The PDK used here is IHP SG13G2 with a modified .lib file: the timing, capacitance and power values were changed, while the .lef, .gds and wire RC files are unchanged. All results below are for the modified .lib, and differ from what the original PDK gives.

<file path="src/rtl/pulse_capture_pkg.sv">
// Shared shape package: default capture dimensions and the window FSM encoding
// used by the pulse generators and the pulse capture block.
package pulse_capture_pkg;

    localparam int DEFAULT_WINDOW_CYCLES = 50_000_000;
    localparam int DEFAULT_CNT_W         = 16;
    localparam int DEFAULT_PER_W         = 24;

    typedef enum logic [0:0] {
        ST_IDLE  = 1'b0,
        ST_COUNT = 1'b1
    } cap_state_t;

    // Width of a counter that must reach cycles-1; never narrower than one bit.
    function automatic int win_cnt_width(input int cycles);
        return (cycles > 1) ? $clog2(cycles) : 1;
    endfunction

endpackage

</file>
<file path="src/rtl/pulse_capture_chan.sv">
// One capture axis: synchroniser, rising-edge detect, per-window edge count and
// last edge-to-edge interval. Presents the closing-window values combinationally.
module pulse_capture_chan
    import pulse_capture_pkg::*;
#(
    parameter int CNT_W = DEFAULT_CNT_W,
    parameter int PER_W = DEFAULT_PER_W
) (
    input  logic             sysclk,
    input  logic             rst_n,
    input  logic             pulse,
    input  logic             active,
    input  logic             win_last,
    output logic [CNT_W-1:0] count_final,
    output logic [PER_W-1:0] period_final
);

    logic [2:0]       sync_reg;
    logic             edge_det;
    logic [CNT_W-1:0] cnt_reg, cnt_next;
    logic [PER_W-1:0] ivl_reg, ivl_next;
    logic [PER_W-1:0] per_reg, per_next;
    logic             seen_reg, seen_next;

    // Two flops for metastability, the third only remembers the previous level.
    always_ff @(posedge sysclk) begin
        if (!rst_n) begin
            sync_reg <= '0;
        end else begin
            sync_reg <= {sync_reg[1:0], pulse};
        end
    end

    assign edge_det = sync_reg[1] & ~sync_reg[2];

    always_comb begin
        cnt_next  = cnt_reg;
        ivl_next  = ivl_reg;
        per_next  = per_reg;
        seen_next = seen_reg;
        if (edge_det) begin
            if (cnt_reg != '1) begin
                cnt_next = cnt_reg + CNT_W'(1);
            end
            // The first edge of a window only arms the interval counter.
            if (seen_reg) begin
                per_next = ivl_reg;
            end
            ivl_next  = PER_W'(1);
            seen_next = 1'b1;
        end else if (seen_reg && (ivl_reg != '1)) begin
            ivl_next = ivl_reg + PER_W'(1);
        end
    end

    // Values including an edge that lands on the terminal cycle.
    assign count_final  = cnt_next;
    assign period_final = per_next;

    // Idle and every window boundary wipe the history so intervals never span windows.
    always_ff @(posedge sysclk) begin
        if (!rst_n || !active || win_last) begin
            cnt_reg  <= '0;
            ivl_reg  <= '0;
            per_reg  <= '0;
            seen_reg <= 1'b0;
        end else begin
            cnt_reg  <= cnt_next;
            ivl_reg  <= ivl_next;
            per_reg  <= per_next;
            seen_reg <= seen_next;
        end
    end

endmodule

</file>
<file path="src/rtl/pulse_capture.sv">
// Measures X/Y pulse trains over back-to-back fixed windows and hands each
// completed window's counts and periods to a valid/ready consumer.
module pulse_capture
    import pulse_capture_pkg::*;
#(
    parameter int WINDOW_CYCLES = DEFAULT_WINDOW_CYCLES,
    parameter int CNT_W         = DEFAULT_CNT_W,
    parameter int PER_W         = DEFAULT_PER_W
) (
    input  logic             sysclk,
    input  logic             rst_n,
    input  logic             enable,
    input  logic             pulse_x,
    input  logic             pulse_y,
    output logic [CNT_W-1:0] count_x,
    output logic [CNT_W-1:0] count_y,
    output logic [PER_W-1:0] period_x,
    output logic [PER_W-1:0] period_y,
    output logic             result_valid,
    input  logic             result_ready,
    output logic             overrun
);

    localparam int               WIN_W    = win_cnt_width(WINDOW_CYCLES);
    localparam logic [WIN_W-1:0] WIN_LAST = WIN_W'(WINDOW_CYCLES - 1);

    cap_state_t       state_reg, state_next;
    logic [WIN_W-1:0] win_cnt_reg, win_cnt_next;
    logic             window_done;
    logic             active;
    logic             result_valid_reg;
    logic             overrun_reg;

    logic [1:0]       pulse_vec;
    logic [CNT_W-1:0] cnt_final   [2];
    logic [PER_W-1:0] per_final   [2];
    logic [CNT_W-1:0] res_cnt_reg [2];
    logic [PER_W-1:0] res_per_reg [2];

    always_ff @(posedge sysclk) begin
        if (!rst_n) begin
            state_reg   <= ST_IDLE;
            win_cnt_reg <= '0;
        end else begin
            state_reg   <= state_next;
            win_cnt_reg <= win_cnt_next;
        end
    end

    // Dropping enable wins over a terminal cycle: that window is discarded.
    always_comb begin
        state_next   = state_reg;
        win_cnt_next = win_cnt_reg;
        window_done  = 1'b0;
        case (state_reg)
            ST_IDLE: begin
                win_cnt_next = '0;
                if (enable) begin
                    state_next = ST_COUNT;
                end
            end
            ST_COUNT: begin
                if (!enable) begin
                    state_next   = ST_IDLE;
                    win_cnt_next = '0;
                end else if (win_cnt_reg == WIN_LAST) begin
                    window_done  = 1'b1;
                    win_cnt_next = '0;
                end else begin
                    win_cnt_next = win_cnt_reg + WIN_W'(1);
                end
            end
        endcase
    end

    assign active    = (state_reg == ST_COUNT) && enable;
    assign pulse_vec = {pulse_y, pulse_x};

    generate
        for (genvar gi = 0; gi < 2; gi++) begin : g_chan
            pulse_capture_chan #(
                .CNT_W (CNT_W),
                .PER_W (PER_W)
            ) u_chan (
                .sysclk       (sysclk),
                .rst_n        (rst_n),
                .pulse        (pulse_vec[gi]),
                .active       (active),
                .win_last     (window_done),
                .count_final  (cnt_final[gi]),
                .period_final (per_final[gi])
            );

            always_ff @(posedge sysclk) begin
                if (!rst_n) begin
                    res_cnt_reg[gi] <= '0;
                    res_per_reg[gi] <= '0;
                end else if (window_done) begin
                    res_cnt_reg[gi] <= cnt_final[gi];
                    res_per_reg[gi] <= per_final[gi];
                end
            end
        end
    endgenerate

    // A load beats a coincident handshake; overrun only when the old result was never taken.
    always_ff @(posedge sysclk) begin
        if (!rst_n) begin
            result_valid_reg <= 1'b0;
            overrun_reg      <= 1'b0;
        end else if (window_done) begin
            result_valid_reg <= 1'b1;
            if (result_valid_reg && !result_ready) begin
                overrun_reg <= 1'b1;
            end
        end else if (result_valid_reg && result_ready) begin
            result_valid_reg <= 1'b0;
        end
    end

    assign count_x      = res_cnt_reg[0];
    assign count_y      = res_cnt_reg[1];
    assign period_x     = res_per_reg[0];
    assign period_y     = res_per_reg[1];
    assign result_valid = result_valid_reg;
    assign overrun      = overrun_reg;

endmodule

</file>
<file path="config.mk">
export PLATFORM = ihp-sg13g2
export DESIGN_NAME = pulse_capture
export DESIGN_NICKNAME = d
export VERILOG_FILES = /design/src/rtl/pulse_capture_pkg.sv /design/src/rtl/pulse_capture_chan.sv /design/src/rtl/pulse_capture.sv
export SDC_FILE = /design/constraint.sdc
export NUM_CORES = 1
export LEC_CHECK = 0
export BUFFER_PORTS_ARGS = -buffer_cell sg13g2_buf_2
export CAP_MARGIN = 20
export CORE_ASPECT_RATIO = 1.25
export CORE_MARGIN = 24
export CORE_UTILIZATION = 50
export DETAILED_ROUTE_END_ITERATION = 10
export LIB_FILES = /design/modified/sg13g2_stdcell_typ_1p20V_25C.lib
export PLACE_DENSITY = 0.73
export SETUP_SLACK_MARGIN = 0.3
export SYNTH_ARGS = -nofsm -noshare
export SYNTH_HDL_FRONTEND = slang
export SYNTH_SLANG_ARGS = --single-unit
</file>
<file path="constraint.sdc">
create_clock -name sysclk -period 1.21 [get_ports sysclk]
set_input_delay 0.242 -clock sysclk [delete_from_list [all_inputs] [get_ports sysclk]]
set_output_delay 0.242 -clock sysclk [all_outputs]
set_load 0.005 [all_outputs]
</file>
<file path="ihp-sg13g2_excerpts/config.mk">
# Excerpt of ihp-sg13g2/config.mk
# A value set with ?= is a default, which the design's own settings replace.
export DONT_USE_CELLS += \
sg13g2_lgcp_1 \
sg13g2_sighold \
sg13g2_slgcp_1 \
sg13g2_dfrbp_2
export CORE_MARGIN ?= 17.5
export PLACE_DENSITY ?= 0.65
export MIN_ROUTING_LAYER    ?= Metal2
export MAX_ROUTING_LAYER    ?= Metal5
</file>
<file path="ihp-sg13g2_excerpts/tech.lef">
# Excerpt of ihp-sg13g2/lef/sg13g2_tech.lef
LAYER Metal2
  TYPE ROUTING ;
  DIRECTION VERTICAL ;
  PITCH 0.48 ;
  WIDTH 0.20 ;
END Metal2
LAYER Metal3
  TYPE ROUTING ;
  DIRECTION HORIZONTAL ;
  PITCH 0.42 ;
  WIDTH 0.20 ;
END Metal3
LAYER Metal4
  TYPE ROUTING ;
  DIRECTION VERTICAL ;
  PITCH 0.48 ;
  WIDTH 0.20 ;
END Metal4
LAYER Metal5
  TYPE ROUTING ;
  DIRECTION HORIZONTAL ;
  PITCH 0.42 ;
  WIDTH 0.20 ;
END Metal5
# Excerpt of ihp-sg13g2/lef/sg13g2_stdcell.lef
SITE CoreSite
  CLASS CORE ;
  SIZE 0.48 BY 3.78 ;
END CoreSite
</file>
<file path="ihp-sg13g2_excerpts/setRC.tcl">
# Excerpt of ihp-sg13g2/setRC.tcl
# Resistance in kohm and capacitance in pF, per um of wire. Final timing uses extracted values instead.
set_layer_rc -layer Metal2 -resistance 2.53519E-03 -capacitance 1.69121E-04
set_layer_rc -layer Metal3 -resistance 1.54329E-03 -capacitance 1.82832E-04
set_layer_rc -layer Metal4 -resistance 6.31424E-04 -capacitance 1.66454E-04
set_layer_rc -layer Metal5 -resistance 6.84051E-04 -capacitance 8.57431E-05
set_wire_rc -signal -resistance 2.07259E-03 -capacitance 1.73072E-04
set_wire_rc -clock -resistance 2.48603E-03 -capacitance 1.44812E-04
</file>
<file path="ihp-sg13g2_excerpts/modified/cells.lib">
/* modified .lib (not the original values) */
/* Excerpt of the modified library that the flow read. It holds, for a selection of cell families,
   the type with the most total area after synthesis of run 1. Some cells of the worst setup path
   after synthesis of run 1 are included. Some of that path's arcs have their delay table, with only
   the index points near the path's slews and loads. Where several tables fit an arc's edges, the
   slowest sets its delay; tables that set no delay on this path are left out. The other tables are
   samples, cut to their first index points. Everything else is left out. */
/* /design/modified/sg13g2_stdcell_typ_1p20V_25C.lib (modified) */
library (sg13g2_stdcell_typ_1p20V_25C) {
  delay_model : table_lookup;
  capacitive_load_unit (1,pf);
  leakage_power_unit : "1pW";
  time_unit : "1ns";
  voltage_unit : "1V";
  nom_voltage : 1.2;
  power_lut_template (POWER_7x7ds1) {
    variable_1 : input_transition_time;
    variable_2 : total_output_net_capacitance;
  }
  lu_table_template (TIMING_DELAY_7x7ds1) {
    variable_1 : input_net_transition;
    variable_2 : total_output_net_capacitance;
  }
  power_lut_template (passive_POWER_7x1ds1) {
    variable_1 : input_transition_time;
  }
  cell (sg13g2_a21oi_1) {
    area : 9.072;
    cell_leakage_power : 92.7264;
    pin (Y) {
      direction : "output";
      function : "!((A1*A2)+B1)";
      timing () {
        related_pin : "A1";
        timing_sense : negative_unate;
        timing_type : combinational;
        cell_rise (TIMING_DELAY_7x7ds1) {
          index_1 ("0.0186, 0.0966, 0.174");
          index_2 ("0.001, 0.0234, 0.039");
          values ( \
            "0.0389355, 0.148323, 0.223051", \
            "0.0602977, 0.175264, 0.250344", \
            "0.0719914, 0.197915, 0.27395" \
          );
        }
      }
    }
    pin (A1) {
      direction : "input";
      capacitance : 0.00328517;
    }
    pin (A2) {
      direction : "input";
      capacitance : 0.00332394;
    }
    pin (B1) {
      direction : "input";
      capacitance : 0.00313734;
    }
  }
  cell (sg13g2_and2_1) {
    area : 9.072;
    cell_leakage_power : 74.3094;
    pin (X) {
      direction : "output";
      function : "(A*B)";
      timing () {
        related_pin : "B";
        timing_sense : positive_unate;
        timing_type : combinational;
        cell_fall (TIMING_DELAY_7x7ds1) {
          index_1 ("0.0186, 0.0966");
          index_2 ("0.001, 0.0234");
          values ( \
            "0.0565292, 0.108528", \
            "0.0895766, 0.142616" \
          );
        }
      }
    }
    pin (A) {
      direction : "input";
      capacitance : 0.00363586;
    }
    pin (B) {
      direction : "input";
      capacitance : 0.00362665;
    }
  }
  cell (sg13g2_buf_4) {
    area : 14.5152;
    cell_leakage_power : 232.774;
    pin (X) {
      direction : "output";
      function : "A";
    }
    pin (A) {
      direction : "input";
      capacitance : 0.00418343;
    }
  }
  cell (sg13g2_buf_8) {
    area : 23.5872;
    pin (X) {
      direction : "output";
      function : "A";
      timing () {
        related_pin : "A";
        timing_sense : positive_unate;
        timing_type : combinational;
        cell_rise (TIMING_DELAY_7x7ds1) {
          index_1 ("0.0186, 0.0966, 0.174");
          index_2 ("0.001, 0.1872, 0.312");
          values ( \
            "0.0374332, 0.0862364, 0.115627", \
            "0.0627646, 0.112356, 0.141647", \
            "0.0792449, 0.130152, 0.15938" \
          );
        }
      }
    }
    pin (A) {
      direction : "input";
      capacitance : 0.00967933;
    }
  }
  cell (sg13g2_dfrbpq_1) {
    area : 48.9888;
    cell_leakage_power : 296.099;
    pin (Q) {
      direction : "output";
      function : "IQ";
      timing () {
        related_pin : "CLK";
        timing_sense : non_unate;
        timing_type : rising_edge;
        cell_rise (TIMING_DELAY_7x7ds1) {
          index_1 ("0.0186, 0.0966");
          index_2 ("0.001, 0.0234, 0.039");
          values ( \
            "0.0922241, 0.130718, 0.156274", \
            "0.114391, 0.153224, 0.178849" \
          );
        }
      }
    }
    pin (CLK) {
      direction : "input";
      capacitance : 0.00382216;
      internal_power () {
        rise_power (passive_POWER_7x1ds1) {
          index_1 ("0.0186, 0.0966");
          values ( \
            "0.0169016, 0.0163106" \
          );
        }
      }
    }
    pin (D) {
      direction : "input";
      capacitance : 0.00195908;
    }
    pin (RESET_B) {
      direction : "input";
      capacitance : 0.00701959;
    }
    ff (IQ,IQN) {
      clear : "RESET_B'";
      clocked_on : "CLK";
      next_state : "D";
    }
  }
  cell (sg13g2_inv_1) {
    area : 5.4432;
    cell_leakage_power : 47.8824;
    pin (Y) {
      direction : "output";
      function : "!(A)";
      timing () {
        related_pin : "A";
        timing_sense : negative_unate;
        timing_type : combinational;
        cell_rise (TIMING_DELAY_7x7ds1) {
          index_1 ("0.0186, 0.0966");
          index_2 ("0.001, 0.0234");
          values ( \
            "0.0129558, 0.053485", \
            "0.025095, 0.0802488" \
          );
        }
      }
    }
    pin (A) {
      direction : "input";
      capacitance : 0.0041578;
    }
  }
  cell (sg13g2_mux2_1) {
    area : 18.144;
    cell_leakage_power : 123.169;
    pin (X) {
      direction : "output";
      function : "(!S*A0)+(S*A1)";
      timing () {
        related_pin : "S";
        timing_sense : negative_unate;
        timing_type : combinational;
        when : "(A0 * !A1)";
        cell_fall (TIMING_DELAY_7x7ds1) {
          index_1 ("0.0186, 0.0966, 0.174");
          index_2 ("0.001, 0.0234");
          values ( \
            "0.145537, 0.214918", \
            "0.180592, 0.249897", \
            "0.202929, 0.272111" \
          );
        }
      }
      internal_power () {
        related_pin : "S";
        rise_power (POWER_7x7ds1) {
          index_1 ("0.0186, 0.0966, 0.174");
          index_2 ("0.001, 0.0234");
          values ( \
            "0.0151582, 0.0157938", \
            "0.0150057, 0.015609", \
            "0.0149536, 0.0154387" \
          );
        }
      }
    }
    pin (A0) {
      direction : "input";
      capacitance : 0.00280836;
    }
    pin (A1) {
      direction : "input";
      capacitance : 0.00291346;
    }
    pin (S) {
      direction : "input";
      capacitance : 0.00510081;
    }
  }
  cell (sg13g2_nand3_1) {
    area : 9.072;
    cell_leakage_power : 60.1575;
    pin (Y) {
      direction : "output";
      function : "!(A*B*C)";
    }
    pin (A) {
      direction : "input";
      capacitance : 0.00431965;
    }
    pin (B) {
      direction : "input";
      capacitance : 0.00451424;
    }
    pin (C) {
      direction : "input";
      capacitance : 0.00446876;
    }
  }
  cell (sg13g2_nand4_1) {
    area : 10.8864;
    pin (Y) {
      direction : "output";
      function : "!(A*B*C*D)";
      timing () {
        related_pin : "D";
        timing_sense : negative_unate;
        timing_type : combinational;
        cell_fall (TIMING_DELAY_7x7ds1) {
          index_1 ("0.0186, 0.0966");
          index_2 ("0.001, 0.0234");
          values ( \
            "0.066365, 0.208712", \
            "0.0870352, 0.231988" \
          );
        }
      }
    }
    pin (A) {
      direction : "input";
      capacitance : 0.00430655;
    }
    pin (B) {
      direction : "input";
      capacitance : 0.00451551;
    }
    pin (C) {
      direction : "input";
      capacitance : 0.00454361;
    }
    pin (D) {
      direction : "input";
      capacitance : 0.00449901;
    }
  }
  cell (sg13g2_nor2_1) {
    area : 7.2576;
    cell_leakage_power : 58.0465;
    pin (Y) {
      direction : "output";
      function : "!(A+B)";
      internal_power () {
        related_pin : "B";
        rise_power (POWER_7x7ds1) {
          index_1 ("0.0186, 0.0966");
          index_2 ("0.001, 0.0234, 0.039");
          values ( \
            "0.00322055, 0.00382292, 0.00382653", \
            "0.00310027, 0.00345773, 0.00350893" \
          );
        }
      }
    }
    pin (A) {
      direction : "input";
      capacitance : 0.00459143;
    }
    pin (B) {
      direction : "input";
      capacitance : 0.00440778;
    }
  }
  cell (sg13g2_nor4_2) {
    area : 21.7728;
    pin (Y) {
      direction : "output";
      function : "!(A+B+C+D)";
      timing () {
        related_pin : "D";
        timing_sense : negative_unate;
        timing_type : combinational;
        cell_rise (TIMING_DELAY_7x7ds1) {
          index_1 ("0.0186, 0.0966");
          index_2 ("0.001, 0.0468, 0.078");
          values ( \
            "0.0448314, 0.244738, 0.37773", \
            "0.0623068, 0.263182, 0.396688" \
          );
        }
      }
    }
    pin (A) {
      direction : "input";
      capacitance : 0.00869591;
    }
    pin (B) {
      direction : "input";
      capacitance : 0.00863291;
    }
    pin (C) {
      direction : "input";
      capacitance : 0.00856481;
    }
    pin (D) {
      direction : "input";
      capacitance : 0.00835629;
    }
  }
  cell (sg13g2_o21ai_1) {
    area : 9.072;
    cell_leakage_power : 54.4552;
    pin (Y) {
      direction : "output";
      function : "!((A1+A2)*B1)";
      timing () {
        related_pin : "A1";
        timing_sense : negative_unate;
        timing_type : combinational;
        cell_rise (TIMING_DELAY_7x7ds1) {
          index_1 ("0.0186, 0.0966");
          index_2 ("0.001, 0.0234");
          values ( \
            "0.0621626, 0.207973", \
            "0.0886739, 0.23811" \
          );
        }
      }
    }
    pin (A1) {
      direction : "input";
      capacitance : 0.003911;
    }
    pin (A2) {
      direction : "input";
      capacitance : 0.0038751;
    }
    pin (B1) {
      direction : "input";
      capacitance : 0.00372317;
    }
  }
  cell (sg13g2_or3_1) {
    area : 12.7008;
    cell_leakage_power : 85.3461;
    pin (X) {
      direction : "output";
      function : "(A+B+C)";
      timing () {
        related_pin : "A";
        timing_sense : positive_unate;
        timing_type : combinational;
        cell_rise (TIMING_DELAY_7x7ds1) {
          index_1 ("0.0186, 0.0966");
          index_2 ("0.001, 0.0234");
          values ( \
            "0.0535818, 0.109724", \
            "0.0875169, 0.143986" \
          );
        }
      }
    }
    pin (A) {
      direction : "input";
      capacitance : 0.00373569;
    }
    pin (B) {
      direction : "input";
      capacitance : 0.00363979;
    }
    pin (C) {
      direction : "input";
      capacitance : 0.00346044;
    }
  }
  cell (sg13g2_tiehi) {
    area : 7.2576;
    cell_leakage_power : 53.4208;
    pin (L_HI) {
      direction : "output";
      function : "1";
    }
  }
  cell (sg13g2_xnor2_1) {
    area : 14.5152;
    cell_leakage_power : 149.971;
    pin (Y) {
      direction : "output";
      function : "!(A^B)";
      timing () {
        related_pin : "A";
        timing_sense : non_unate;
        timing_type : combinational;
        cell_rise (TIMING_DELAY_7x7ds1) {
          index_1 ("0.0186, 0.0966, 0.174");
          index_2 ("0.001, 0.0234, 0.039");
          values ( \
            "0.041885, 0.14354, 0.212787", \
            "0.0630921, 0.168309, 0.237837", \
            "0.0762663, 0.189703, 0.259831" \
          );
        }
      }
    }
    pin (A) {
      direction : "input";
      capacitance : 0.00702724;
    }
    pin (B) {
      direction : "input";
      capacitance : 0.00636039;
    }
  }
}
</file>
Results with the modified .lib:
The excerpt's cells in the synthesized netlist of run 1
{ "synth_cell_usage": {"columns": ["cell", "n", "area_um2"], "rows": [
  ["dfrbpq_1", 245, 12002.3],
  ["mux2_1", 102, 1850.7],
  ["nor2_1", 92, 667.7],
  ["and2_1", 67, 607.8],
  ["a21oi_1", 65, 589.7],
  ["o21ai_1", 58, 526.2],
  ["xnor2_1", 29, 420.9],
  ["nand3_1", 41, 372.0],
  ["nand4_1", 31, 337.5],
  ["buf_4", 18, 261.3],
  ["or3_1", 12, 152.4],
  ["buf_8", 6, 141.5],
  ["inv_1", 24, 130.6],
  ["nor4_2", 6, 130.6],
  ["tiehi", 1, 7.3],
  ["types not in the excerpt (20)", 290, 2904.8],
  ["total", 1087, 21103.2]
]} }

Worst setup path after synthesis of run 1, arc by arc
Ideal clock, no wire load.
{ "synth_path_start": {"kind": "register -> register", "launch_clk_at_ns": 0.0000} }
{ "synth_arcs": {"columns": ["cell", "arc", "edges", "in_slew_ns", "fanout", "output_load_pF", "arc_delay_ns", "out_arrival_ns"], "rows": [
  ["dfrbpq_1", "CLK to Q", "rise to rise", 0.0000, 1, 0.0098, 0.1021, 0.1021],
  ["buf_8", "A to X", "rise to rise", 0.0301, 6, 0.0285, 0.0484, 0.1505],
  ["and4_2", "B to X", "rise to rise", 0.0189, 3, 0.0157, 0.1729, 0.3234],
  ["nand4_1", "D to Y", "rise to fall", 0.0616, 1, 0.0029, 0.0900, 0.4134],
  ["buf_2", "A to X", "fall to fall", 0.0605, 7, 0.0340, 0.0840, 0.4975],
  ["nor4_2", "D to Y", "fall to rise", 0.0430, 2, 0.0142, 0.1080, 0.6055],
  ["buf_8", "A to X", "rise to rise", 0.1361, 10, 0.0702, 0.0899, 0.6953],
  ["buf_8", "A to X", "rise to rise", 0.0349, 10, 0.0515, 0.0560, 0.7513],
  ["mux2_1", "S to X", "rise to fall", 0.0264, 1, 0.0036, 0.1569, 0.9083],
  ["and2_1", "B to X", "fall to fall", 0.0392, 1, 0.0020, 0.0676, 0.9758]
]} }
{ "synth_path_end": {"arrival_time_ns": 0.9758, "required_ns": 1.1410, "slack_ns": 0.1651} }

Results with the modified .lib:
==> results.cfg, run 1 <==
[cts]
htreeDepth = 3
ctsHoldBuffers = 0
cts-buffers-inserted = 40
clk_pin_slew_worst_paths_ns = 0.02
ctsLongestPathBuffers = 3
clk_latency_ns = 0.19
cts_tree = done
cts_sinks = 245
clock_tree.root_cell = buf_8

[sta]
rsz0062_at_grt = yes
setup_viol = 0
finalCritPeriodShare = 0.9218
drv_fanout = 0
fin_setup_tns_ns = 0
max_slew_margin = 0.8798
clock.fmax_mhz = 896.5
period_minus_slack_ns = 1.115
fin_worst_skew_ns = 0.004987
worst_slew_pin_slew_ns = 0.3014
finalHoldViolations = 0
slew_viol_final = 0

[power]
irDropWorstVdd_mv = 12.95
p_per_area_nw_per_um2 = 892.8
leakage_nw = 842.0
finalPower_mw = 25.66

[global_route]
antenna_found_initial = 0
grt_pass1_vias = 8677
grt.total_usage = 0.07295
grt_max_degree = 9
gr-total-overflow = 0
grt_pass1_wl_um = 56630

[placed_design]
placement.io_buffers = 87
dp_cells = 1456
hpwl_um = 26650
place_congestion = 0.4949
dpl_cell_area_um2 = 24230

[setup_path]
rr_startpoint = win_cnt_reg[3]$_SDFF_PP0_
reg2reg_depth = 10
cp.arrival_ns = 1.23
cp-startpoint = win_cnt_reg[3]$_SDFF_PP0_
endpoint_kind = flip-flop
startpoint_type = flip-flop
crit_required_ns = 1.32
r2r_slack_ns = 0.09
r2r-end = res_cnt_reg[1][13]$_SDFFCE_PN0P_
cp_max_fo = 5
critPathKind = reg -> reg

[routing]
vias = 8493
first_iter_violations = 391
dr.pass1.iters = 4
routedLengthmetal2_um = 22240
wl_metal3_um = 14420
detail-route-antenna-nets = 0
drc = 0
wirelength_um = 37440
wire_per_inst_um = 23.66
viasPerCell = 5.369
wl_metal4_um = 773

[synthesis]
synth.ff_latch_count = 245
synth.most_common_cell = dfrbpq_1
synthCells = 1087
avgSynthCellArea_um2 = 19.41
yosysTopAreaCellShare = 0.5687
yosys.area.top_type = dfrbpq_1
synth_area_leaders = dfrbpq_1 57%, mux2_1 8.8%, nor2_1 3.2%
synthFlopType = dfrbpq_1
ys_warn_count = 1
netlist_area_um2 = 21100
synth_commonest_cells = 245 x dfrbpq_1, 102 x mux2_1, 92 x nor2_1
yosysUniqueCellTypes = 35
yosysSeqAreaShare = 0.5687

[floorplan]
die_y_um = 277.7
core_um2 = 41590
die_x_um = 231.8
initial_utilization = 0.5075
ios = 88
die_area_um2 = 64360
fp-row-count = 60
tap_cells = 0

[min_path]
min-delay-start = pulse_x
hold_path_class = in -> reg
hold_path_end = g_chan[0].u_chan.sync_reg[0]$_SDFF_PN0_
whs_path_depth = 2

[finish]
post-route-cell-area_um2 = 28740
final_cells = 1582
diodes = 0
fin_nets = 1588
drive_gt1_frac = 0.2503
syn2layout_area_growth_pct = 36.17
final_util = 0.6910

[status]
status = finished, final reports clean

[flow_run]
maxCapViolCount = 0
==> cell usage in the layout (no fill, tap or decap), drive strengths merged <==
cell,n
buf,338
tiehi,245
dfrbpq,245
mux2,102
nor2,92
and2,68
a21oi,68
nor2b,61
o21ai,58
nand3,41
nand2,39
nand4,31
xnor2,29
nor3,26
xor2,25
inv,24
and4,19
nor4,18
or3,12
a21o,10
and3,10
or2,8
nand2b,5
nand3b,4
or4,3
a22oi,1
==> how the worst max path moves through the flow <==
stage,slack (ns),end,depth (start not counted)
final,0.09,res_cnt_reg[1][13]$_SDFFCE_PN0P_,10
after global routing,0.05,res_per_reg[0][15]$_SDFFCE_PN0P_,10
after CTS,0.14,res_per_reg[0][15]$_SDFFCE_PN0P_,10
after detailed placement,-0.02,res_cnt_reg[1][13]$_SDFFCE_PN0P_,9
after global placement,0.02,res_per_reg[1][20]$_SDFFCE_PN0P_,9
after floorplan,0.17,res_per_reg[1][13]$_SDFFCE_PN0P_,9
==> layer usage <==
layer | GRT usage | share of wire | up-vias
Metal4 | 0.0005432 | 0.021 | 0
Metal5 | 0 | 0 | -
Metal1 | - | - | 4673
Metal2 | 0.1978 | 0.59 | 3664
Metal3 | 0.1041 | 0.39 | 156
==> critical path, stage by stage (launching register included) <==
cell and delay, ns:
dfrbpq_2 0.11, and4_2 0.18, nand4_1 0.13, buf_2 0.08
buf_8 0.05, buf_8 0.04, or4_1 0.17, buf_8 0.07
a21oi_2 0.07, buf_8 0.07, a21oi_1 0.06
==> power by group <==
group | total, mW | switching (mW) | internal [mW]
clock network | 8.38 | 2.71 | 5.67
logic | 0.414 | 0.245 | 0.170
registers | 16.9 | 0.00621 | 16.9
total | 25.7 | 2.96 | 22.7
==> layout make-up <==
cell class	instances	area [um^2]
fill	1829	12850
sequential	245	12020
multi-input combinational	730	8669
timing repair buffer	296	4451
tie	245	1778
clock buffer	42	1687
inverter	24	130.6
==> stage by stage <==
step | worst slack (ns) | hold WS [ns]
after floorplan | 0.1651 | 0.1679
after global placement | 0.01810 | 0.1704
after detailed placement | -0.01558 | 0.1769
after CTS | 0.1393 | 0.1495
after global routing | 0.04574 | 0.1408
final | 0.09456 | 0.1702
==> cell families after synthesis <==
logic type      Yosys count  synth area share
other cells               1         0.0003439
xor+xnor                 54           0.03714
flops                   245            0.5687
buf+inv                 111           0.04935
compound gates          137           0.06147
mux                     102           0.08770
simple gates            437            0.1953
==> repair_timing <==
action                     in CTS  in global routing
resized for setup              86                154
hold endpoints to repair        0                  0
pin swaps                      23                 27
setup endpoints to repair     238                238
setup buffers                  46                 38
No activity file was read; power rests on OpenSTA's default activity.
==> run 2: changes to the inputs <==
--- a/config.mk
+++ b/config.mk
@@ -5,14 +5,14 @@
 export SDC_FILE = /design/constraint.sdc
 export NUM_CORES = 1
 export LEC_CHECK = 0
-export BUFFER_PORTS_ARGS = -buffer_cell sg13g2_buf_2
 export CAP_MARGIN = 20
 export CORE_ASPECT_RATIO = 1.25
 export CORE_MARGIN = 24
 export CORE_UTILIZATION = 50
 export DETAILED_ROUTE_END_ITERATION = 10
+export DONT_BUFFER_PORTS = 1
 export LIB_FILES = /design/modified/sg13g2_stdcell_typ_1p20V_25C.lib
-export PLACE_DENSITY = 0.73
+export PLACE_DENSITY = 0.71
 export SETUP_SLACK_MARGIN = 0.3
 export SYNTH_ARGS = -nofsm -noshare
 export SYNTH_HDL_FRONTEND = slang
Results with the modified .lib:
==> run 2 against run 1 <==
Sequential power about the same. Routed wire length down 4.4%. Utilization down 2.5 points. Clock power grew 0.6%. First-iteration DRC count rose by 2.3%. Register-to-register slack better by 0.07 ns. Combinational power is 11% lower. Sequential share of layout area is 1.6 points higher. Design area is 3.6% lower. Maximum frequency grew 6.4%. Non-clock buffer count decreased by 110. Critical path type unchanged. Largest cell class unchanged. Highest routed layer is now Metal5.
==> results.cfg, run 2 (same netlist as run 1, synthesis figures left out) <==
[sta]
hold_slack_ns = 0.1230
slew_viol_final = 0
fin_worst_skew_ns = 0.004781
setup_viol = 0
finalHoldViolations = 0
drv_fanout = 0
period_minus_slack_ns = 1.048
finalCritPeriodShare = 0.8663
rsz0062_at_grt = yes
worst_slew_pin_slew_ns = 0.2638
clock.fmax_mhz = 954.0
setup_ws_ns = 0.1618
max_slew_margin = 0.8948

[floorplan]
die_area_um2 = 64360
tap_cells = 0
initial_utilization = 0.5075
die_x_um = 231.8
core_um2 = 41590
fp-row-count = 60
ios = 88
die_y_um = 277.7

[finish]
final_cell_mix = 245 x tiehi, 234 x dfrbpq_1, 101 x mux2_1
diodes = 0
syn2layout_area_growth_pct = 31.21
fin_nets = 1478
seq_area_um2 = 12020
fillers = 1885
drive_gt1_frac = 0.2113
final_common_cell = tiehi
final_util = 0.6658
multi_input_area_um2 = 8660

[setup_path]
reg2reg_depth = 6
critPathKind = reg -> reg
cp.arrival_ns = 1.17
crit_required_ns = 1.33
cp_slowest_cell = nor4_1
startpoint_type = flip-flop
path_cells = and4_2 -> nand4_1 -> buf_2 -> nor4_1 -> xnor2_1 -> nor2_2
cp_max_fo = 6
endpoint_kind = flip-flop
max_stage_delay_ns = 0.24

[cts]
cts_sinks = 245
htreeDepth = 3
clk_pin_slew_worst_paths_ns = 0.02
ctsLongestPathBuffers = 3
cts_tree = done
clock_tree.root_cell = buf_8
clk_latency_ns = 0.19
cts-buffers-inserted = 40

[global_route]
grt_pass1_wl_um = 55640
grt.total_usage = 0.07199
grt_pass1_vias = 8184
gr-total-overflow = 0
grt_max_degree = 94
antenna_found_initial = 0

[routing]
detail-route-antenna-nets = 0
vias = 8074
routedLengthmetal2_um = 20790
wire_per_inst_um = 24.31
viasPerCell = 5.485
wl_metal4_um = 751
first_iter_violations = 400
wirelength_um = 35790
drc = 0
wl_metal3_um = 14240
dr.pass1.iters = 5

[power]
finalPower_mw = 25.66
irDropWorstVdd_mv = 18.00
leakage_nw = 892.0
p_per_area_nw_per_um2 = 926.8

[placed_design]
placement.io_buffers = 0
place_congestion = 0.4911
place_ws_ns = -0.05987
hpwl_um = 24960

[status]
status = finished, final reports clean

[flow_run]
maxCapViolCount = 0

[min_path]
hold_path_class = in -> reg
whs_path_depth = 1
==> run 2: cell count changes in the layout (fill, tap and decap cells not counted), moves of 3 or more <==
| cell | previous run | this run |
|---|---|---|
| buf_2 | 112 | 24 |
| buf_8 | 43 | 46 |
| buf_4 | 5 | 8 |
| buf_16 | 72 | 68 |
| buf_1 | 106 | 82 |
==> run 2: per-stage QoR <==
stage	instances	TNS (ns)	cell area [um^2]
4_1_cts	1427	0	26310
3_5_place_dp	1345	-0.5856	23320
5_1_grt	1472	0	27690
3_3_place_gp	1344	-0.02646	23320
6_report	1472	0	27690
2_1_floorplan	1331	0	23630
==> run 2: area by class of cell <==
type	instances	share of cell area
clock buffers	42	0.06094
inverters	24	0.004718
multi-input cells	730	0.3128
flip-flops and latches	245	0.4342
tie cells	245	0.06422
repair buffers	186	0.1232
==> run 2: worst max-delay path, delay by kind of cell (launching register included) <==
kind | cells | cell delay (ns)
and+or+nand+nor | 4 | 0.62
DFF | 1 | 0.12
xor gates and xnor gates | 1 | 0.13
buffers and inverters | 1 | 0.10
==> run 2: timing repair <==
action / CTS / global route
pin swaps: 19 / 35
setup buffers: 40 / 45
endpoints found under the hold margin: 0 / 0
endpoints found under the setup margin: 238 / 238
resized for setup: 107 / 122
hold buffers: 0 / 0
==> run 2: final timing paths <==
| kind | from | endpoint | slack [ns] |
|---|---|---|---|
| worst min register to register | g_chan[1].u_chan.sync_reg[0]$_SDFF_PN0_ | g_chan[1].u_chan.sync_reg[1]$_SDFF_PN0_ | 0.18 |
| worst max-delay path | g_chan[0].u_chan.ivl_reg[10]$_SDFFE_PP0P_ | g_chan[0].u_chan.ivl_reg[20]$_SDFFE_PP0P_ | 0.16 |
| worst max register to register | g_chan[0].u_chan.ivl_reg[10]$_SDFFE_PP0P_ | g_chan[0].u_chan.ivl_reg[20]$_SDFFE_PP0P_ | 0.16 |
| worst min-delay path | enable | state_reg$_SDFF_PN0_ | 0.12 |
==> run 2: metal layers <==
metal	GRT usage	vias up	part of all wire
Metal5	0	-	0.00022
Metal4	0.001154	4	0.021
Metal3	0.1048	133	0.40
Metal2	0.1920	3488	0.58
Metal1	-	4449	-
==> run 2: report_power, final <==
part | internal, mW | switching (mW)
Combinational | 0.165 | 0.205
Sequential | 16.9 | 0.00641
Clock | 5.68 | 2.76
Total | 22.7 | 2.97
==> run 3: changes to the inputs <==
--- a/config.mk
+++ b/config.mk
@@ -13,6 +13,7 @@
 export DONT_BUFFER_PORTS = 1
 export LIB_FILES = /design/modified/sg13g2_stdcell_typ_1p20V_25C.lib
 export PLACE_DENSITY = 0.71
+export RECOVER_POWER = 100
 export SETUP_SLACK_MARGIN = 0.3
 export SYNTH_ARGS = -nofsm -noshare
 export SYNTH_HDL_FRONTEND = slang
Results with the modified .lib:
==> run 3 against run 2 <==
Cell count unchanged. Critical path depth increased by 5. Setup slack got worse by 0.031 ns. Non-clock buffer count unchanged. Routed wire length about the same. Clock skew increased by 0.00069 ns. Flip-flop and latch count unchanged. Critical endpoint is now g_chan[1].u_chan.cnt_reg[14]$_SDFF_PP0_. Largest cell class unchanged. Highest routed layer unchanged.
==> results.cfg, run 3 (same netlist as run 1, synthesis figures left out) <==
[setup_path]
rr_startpoint = win_cnt_reg[3]$_SDFF_PP0_
cp_common_cell = buf_1
path_cells = and4_2 -> nand4_1 -> buf_1 -> buf_1 -> or4_1 -> nand2_1 -> buf_8 -> buf_16 -> buf_1 -> buf_16 -> nor2_1
cp_slowest_cell = and4_2
crit_buf_inv = 6
max_stage_delay_ns = 0.17
cp_max_fo = 5
cp.arrival_ns = 1.20
critPathKind = reg -> reg
crit_required_ns = 1.33
cp_top_family = simple AND/OR/NAND/NOR gates
cp-startpoint = win_cnt_reg[3]$_SDFF_PP0_
startpoint_type = flip-flop
endpoint_kind = flip-flop

[sta]
setup_ws_ns = 0.1312
setup_viol = 0
finalCritPeriodShare = 0.8916
worst_slew_pin_slew_ns = 0.2710
rsz0062_at_grt = yes
drv_fanout = 0
fin_worst_skew_ns = 0.005475
finalHoldViolations = 0
period_minus_slack_ns = 1.079
clock.fmax_mhz = 927.0
slew_viol_final = 0
max_slew_margin = 0.8919

[min_path]
hold_path_class = in -> reg
min-delay-start = enable

[power]
p_per_area_nw_per_um2 = 950.3
irDropWorstVdd_mv = 18.23
leakage_nw = 912.3

[floorplan]
initial_utilization = 0.5075
tap_cells = 0
die_x_um = 231.8
fp-row-count = 60
die_y_um = 277.7
ios = 88
core_um2 = 41590
die_area_um2 = 64360

[routing]
dr.pass1.iters = 7
wirelength_um = 35800
wire_per_inst_um = 24.32
vias = 8127
viasPerCell = 5.521
detail-route-antenna-nets = 0
first_iter_violations = 409
drc = 0
wl_metal4_um = 897
wl_metal3_um = 14350
routedLengthmetal2_um = 20530

[placed_design]
placement.io_buffers = 0
place_ws_ns = -0.05987
place_congestion = 0.4911
hpwl_um = 24960

[flow_run]
maxCapViolCount = 0

[finish]
diodes = 0
final_util = 0.6483
final_common_cell = tiehi
drive_gt1_frac = 0.1454
final_cell_mix = 245 x tiehi, 235 x dfrbpq_1, 106 x buf_1
fillers = 1978
fin_nets = 1478
syn2layout_area_growth_pct = 27.75

[global_route]
antenna_found_initial = 0
grt_pass1_wl_um = 55640
grt_pass1_vias = 8184
grt_max_degree = 94
gr-total-overflow = 0
grt.total_usage = 0.07199

[cts]
cts_tree = done
clock_tree.root_cell = buf_8
htreeDepth = 3
ctsLongestPathBuffers = 3
clk_pin_slew_worst_paths_ns = 0.02
ctsHoldBuffers = 0
cts_sinks = 245
cts-buffers-inserted = 40
clk_latency_ns = 0.19

[status]
status = finished, final reports clean
## run 3: changes by cell type in the layout (fill, tap and decap cells not counted), moves of 3 or more
cell     change
nor2_1      +28
buf_2        -6
nor3_2       -3
buf_1       +24
nor2b_1     +16
a21oi_1     +23
nor2_2      -28
nor3_1       +3
buf_8       -13
a21oi_2     -23
buf_16       -5
nor2b_2     -16
## run 3: final timing paths
path	cells past startpoint	to	slack, ns
max	11	g_chan[1].u_chan.cnt_reg[14]$_SDFF_PP0_	0.13
min	1	state_reg$_SDFF_PN0_	0.12
max reg2reg	11	g_chan[1].u_chan.cnt_reg[14]$_SDFF_PP0_	0.13
min reg2reg	1	g_chan[1].u_chan.sync_reg[1]$_SDFF_PN0_	0.18
## run 3: power by group
part           internal [mW]  switching, mW
Combinational          0.133          0.193
Sequential              16.9        0.00639
Clock                   5.68           2.76
## run 3: repair_timing
action,4_1_cts,5_1_grt
setup buffers,40,45
pin swaps,19,35
gates resized for setup,107,122
endpoints found under the setup margin,238,238
hold endpoints to repair,0,0
## run 3: final cells by class
class	count	area, um^2	area share
Clock buffer	42	1687	0.06259
Inverter	24	130.6	0.004846
Multi-Input combinational cell	730	8346	0.3096
Sequential cell	245	12020	0.4459
Tie cell	245	1778	0.06595
Timing Repair Buffer	186	2997	0.1112
## run 3: per-stage QoR
stage / std cells / area (um^2) / hold WS, ns / setup TNS, ns / power, mW
5_1_grt: 1472 / 26960 / 0.09269 / 0 / 26.05
3_3_place_gp: 1344 / 23320 / 0.1705 / -0.02646 / 17.16
3_5_place_dp: 1345 / 23320 / 0.1730 / -0.5856 / 17.16
6_report: 1472 / 26960 / 0.1234 / 0 / 25.62
2_1_floorplan: 1331 / 23630 / 0.1679 / 0 / 17.18
4_1_cts: 1427 / 26310 / 0.1046 / 0 / 25.66
## run 3: layer usage
metal / up-vias / share of wire / GRT usage
Metal1: 4451 / - / -
Metal5: - / 0.00070 / 0
Metal3: 151 / 0.40 / 0.1048
Metal4: 7 / 0.025 / 0.001154
Metal2: 3518 / 0.57 / 0.1920
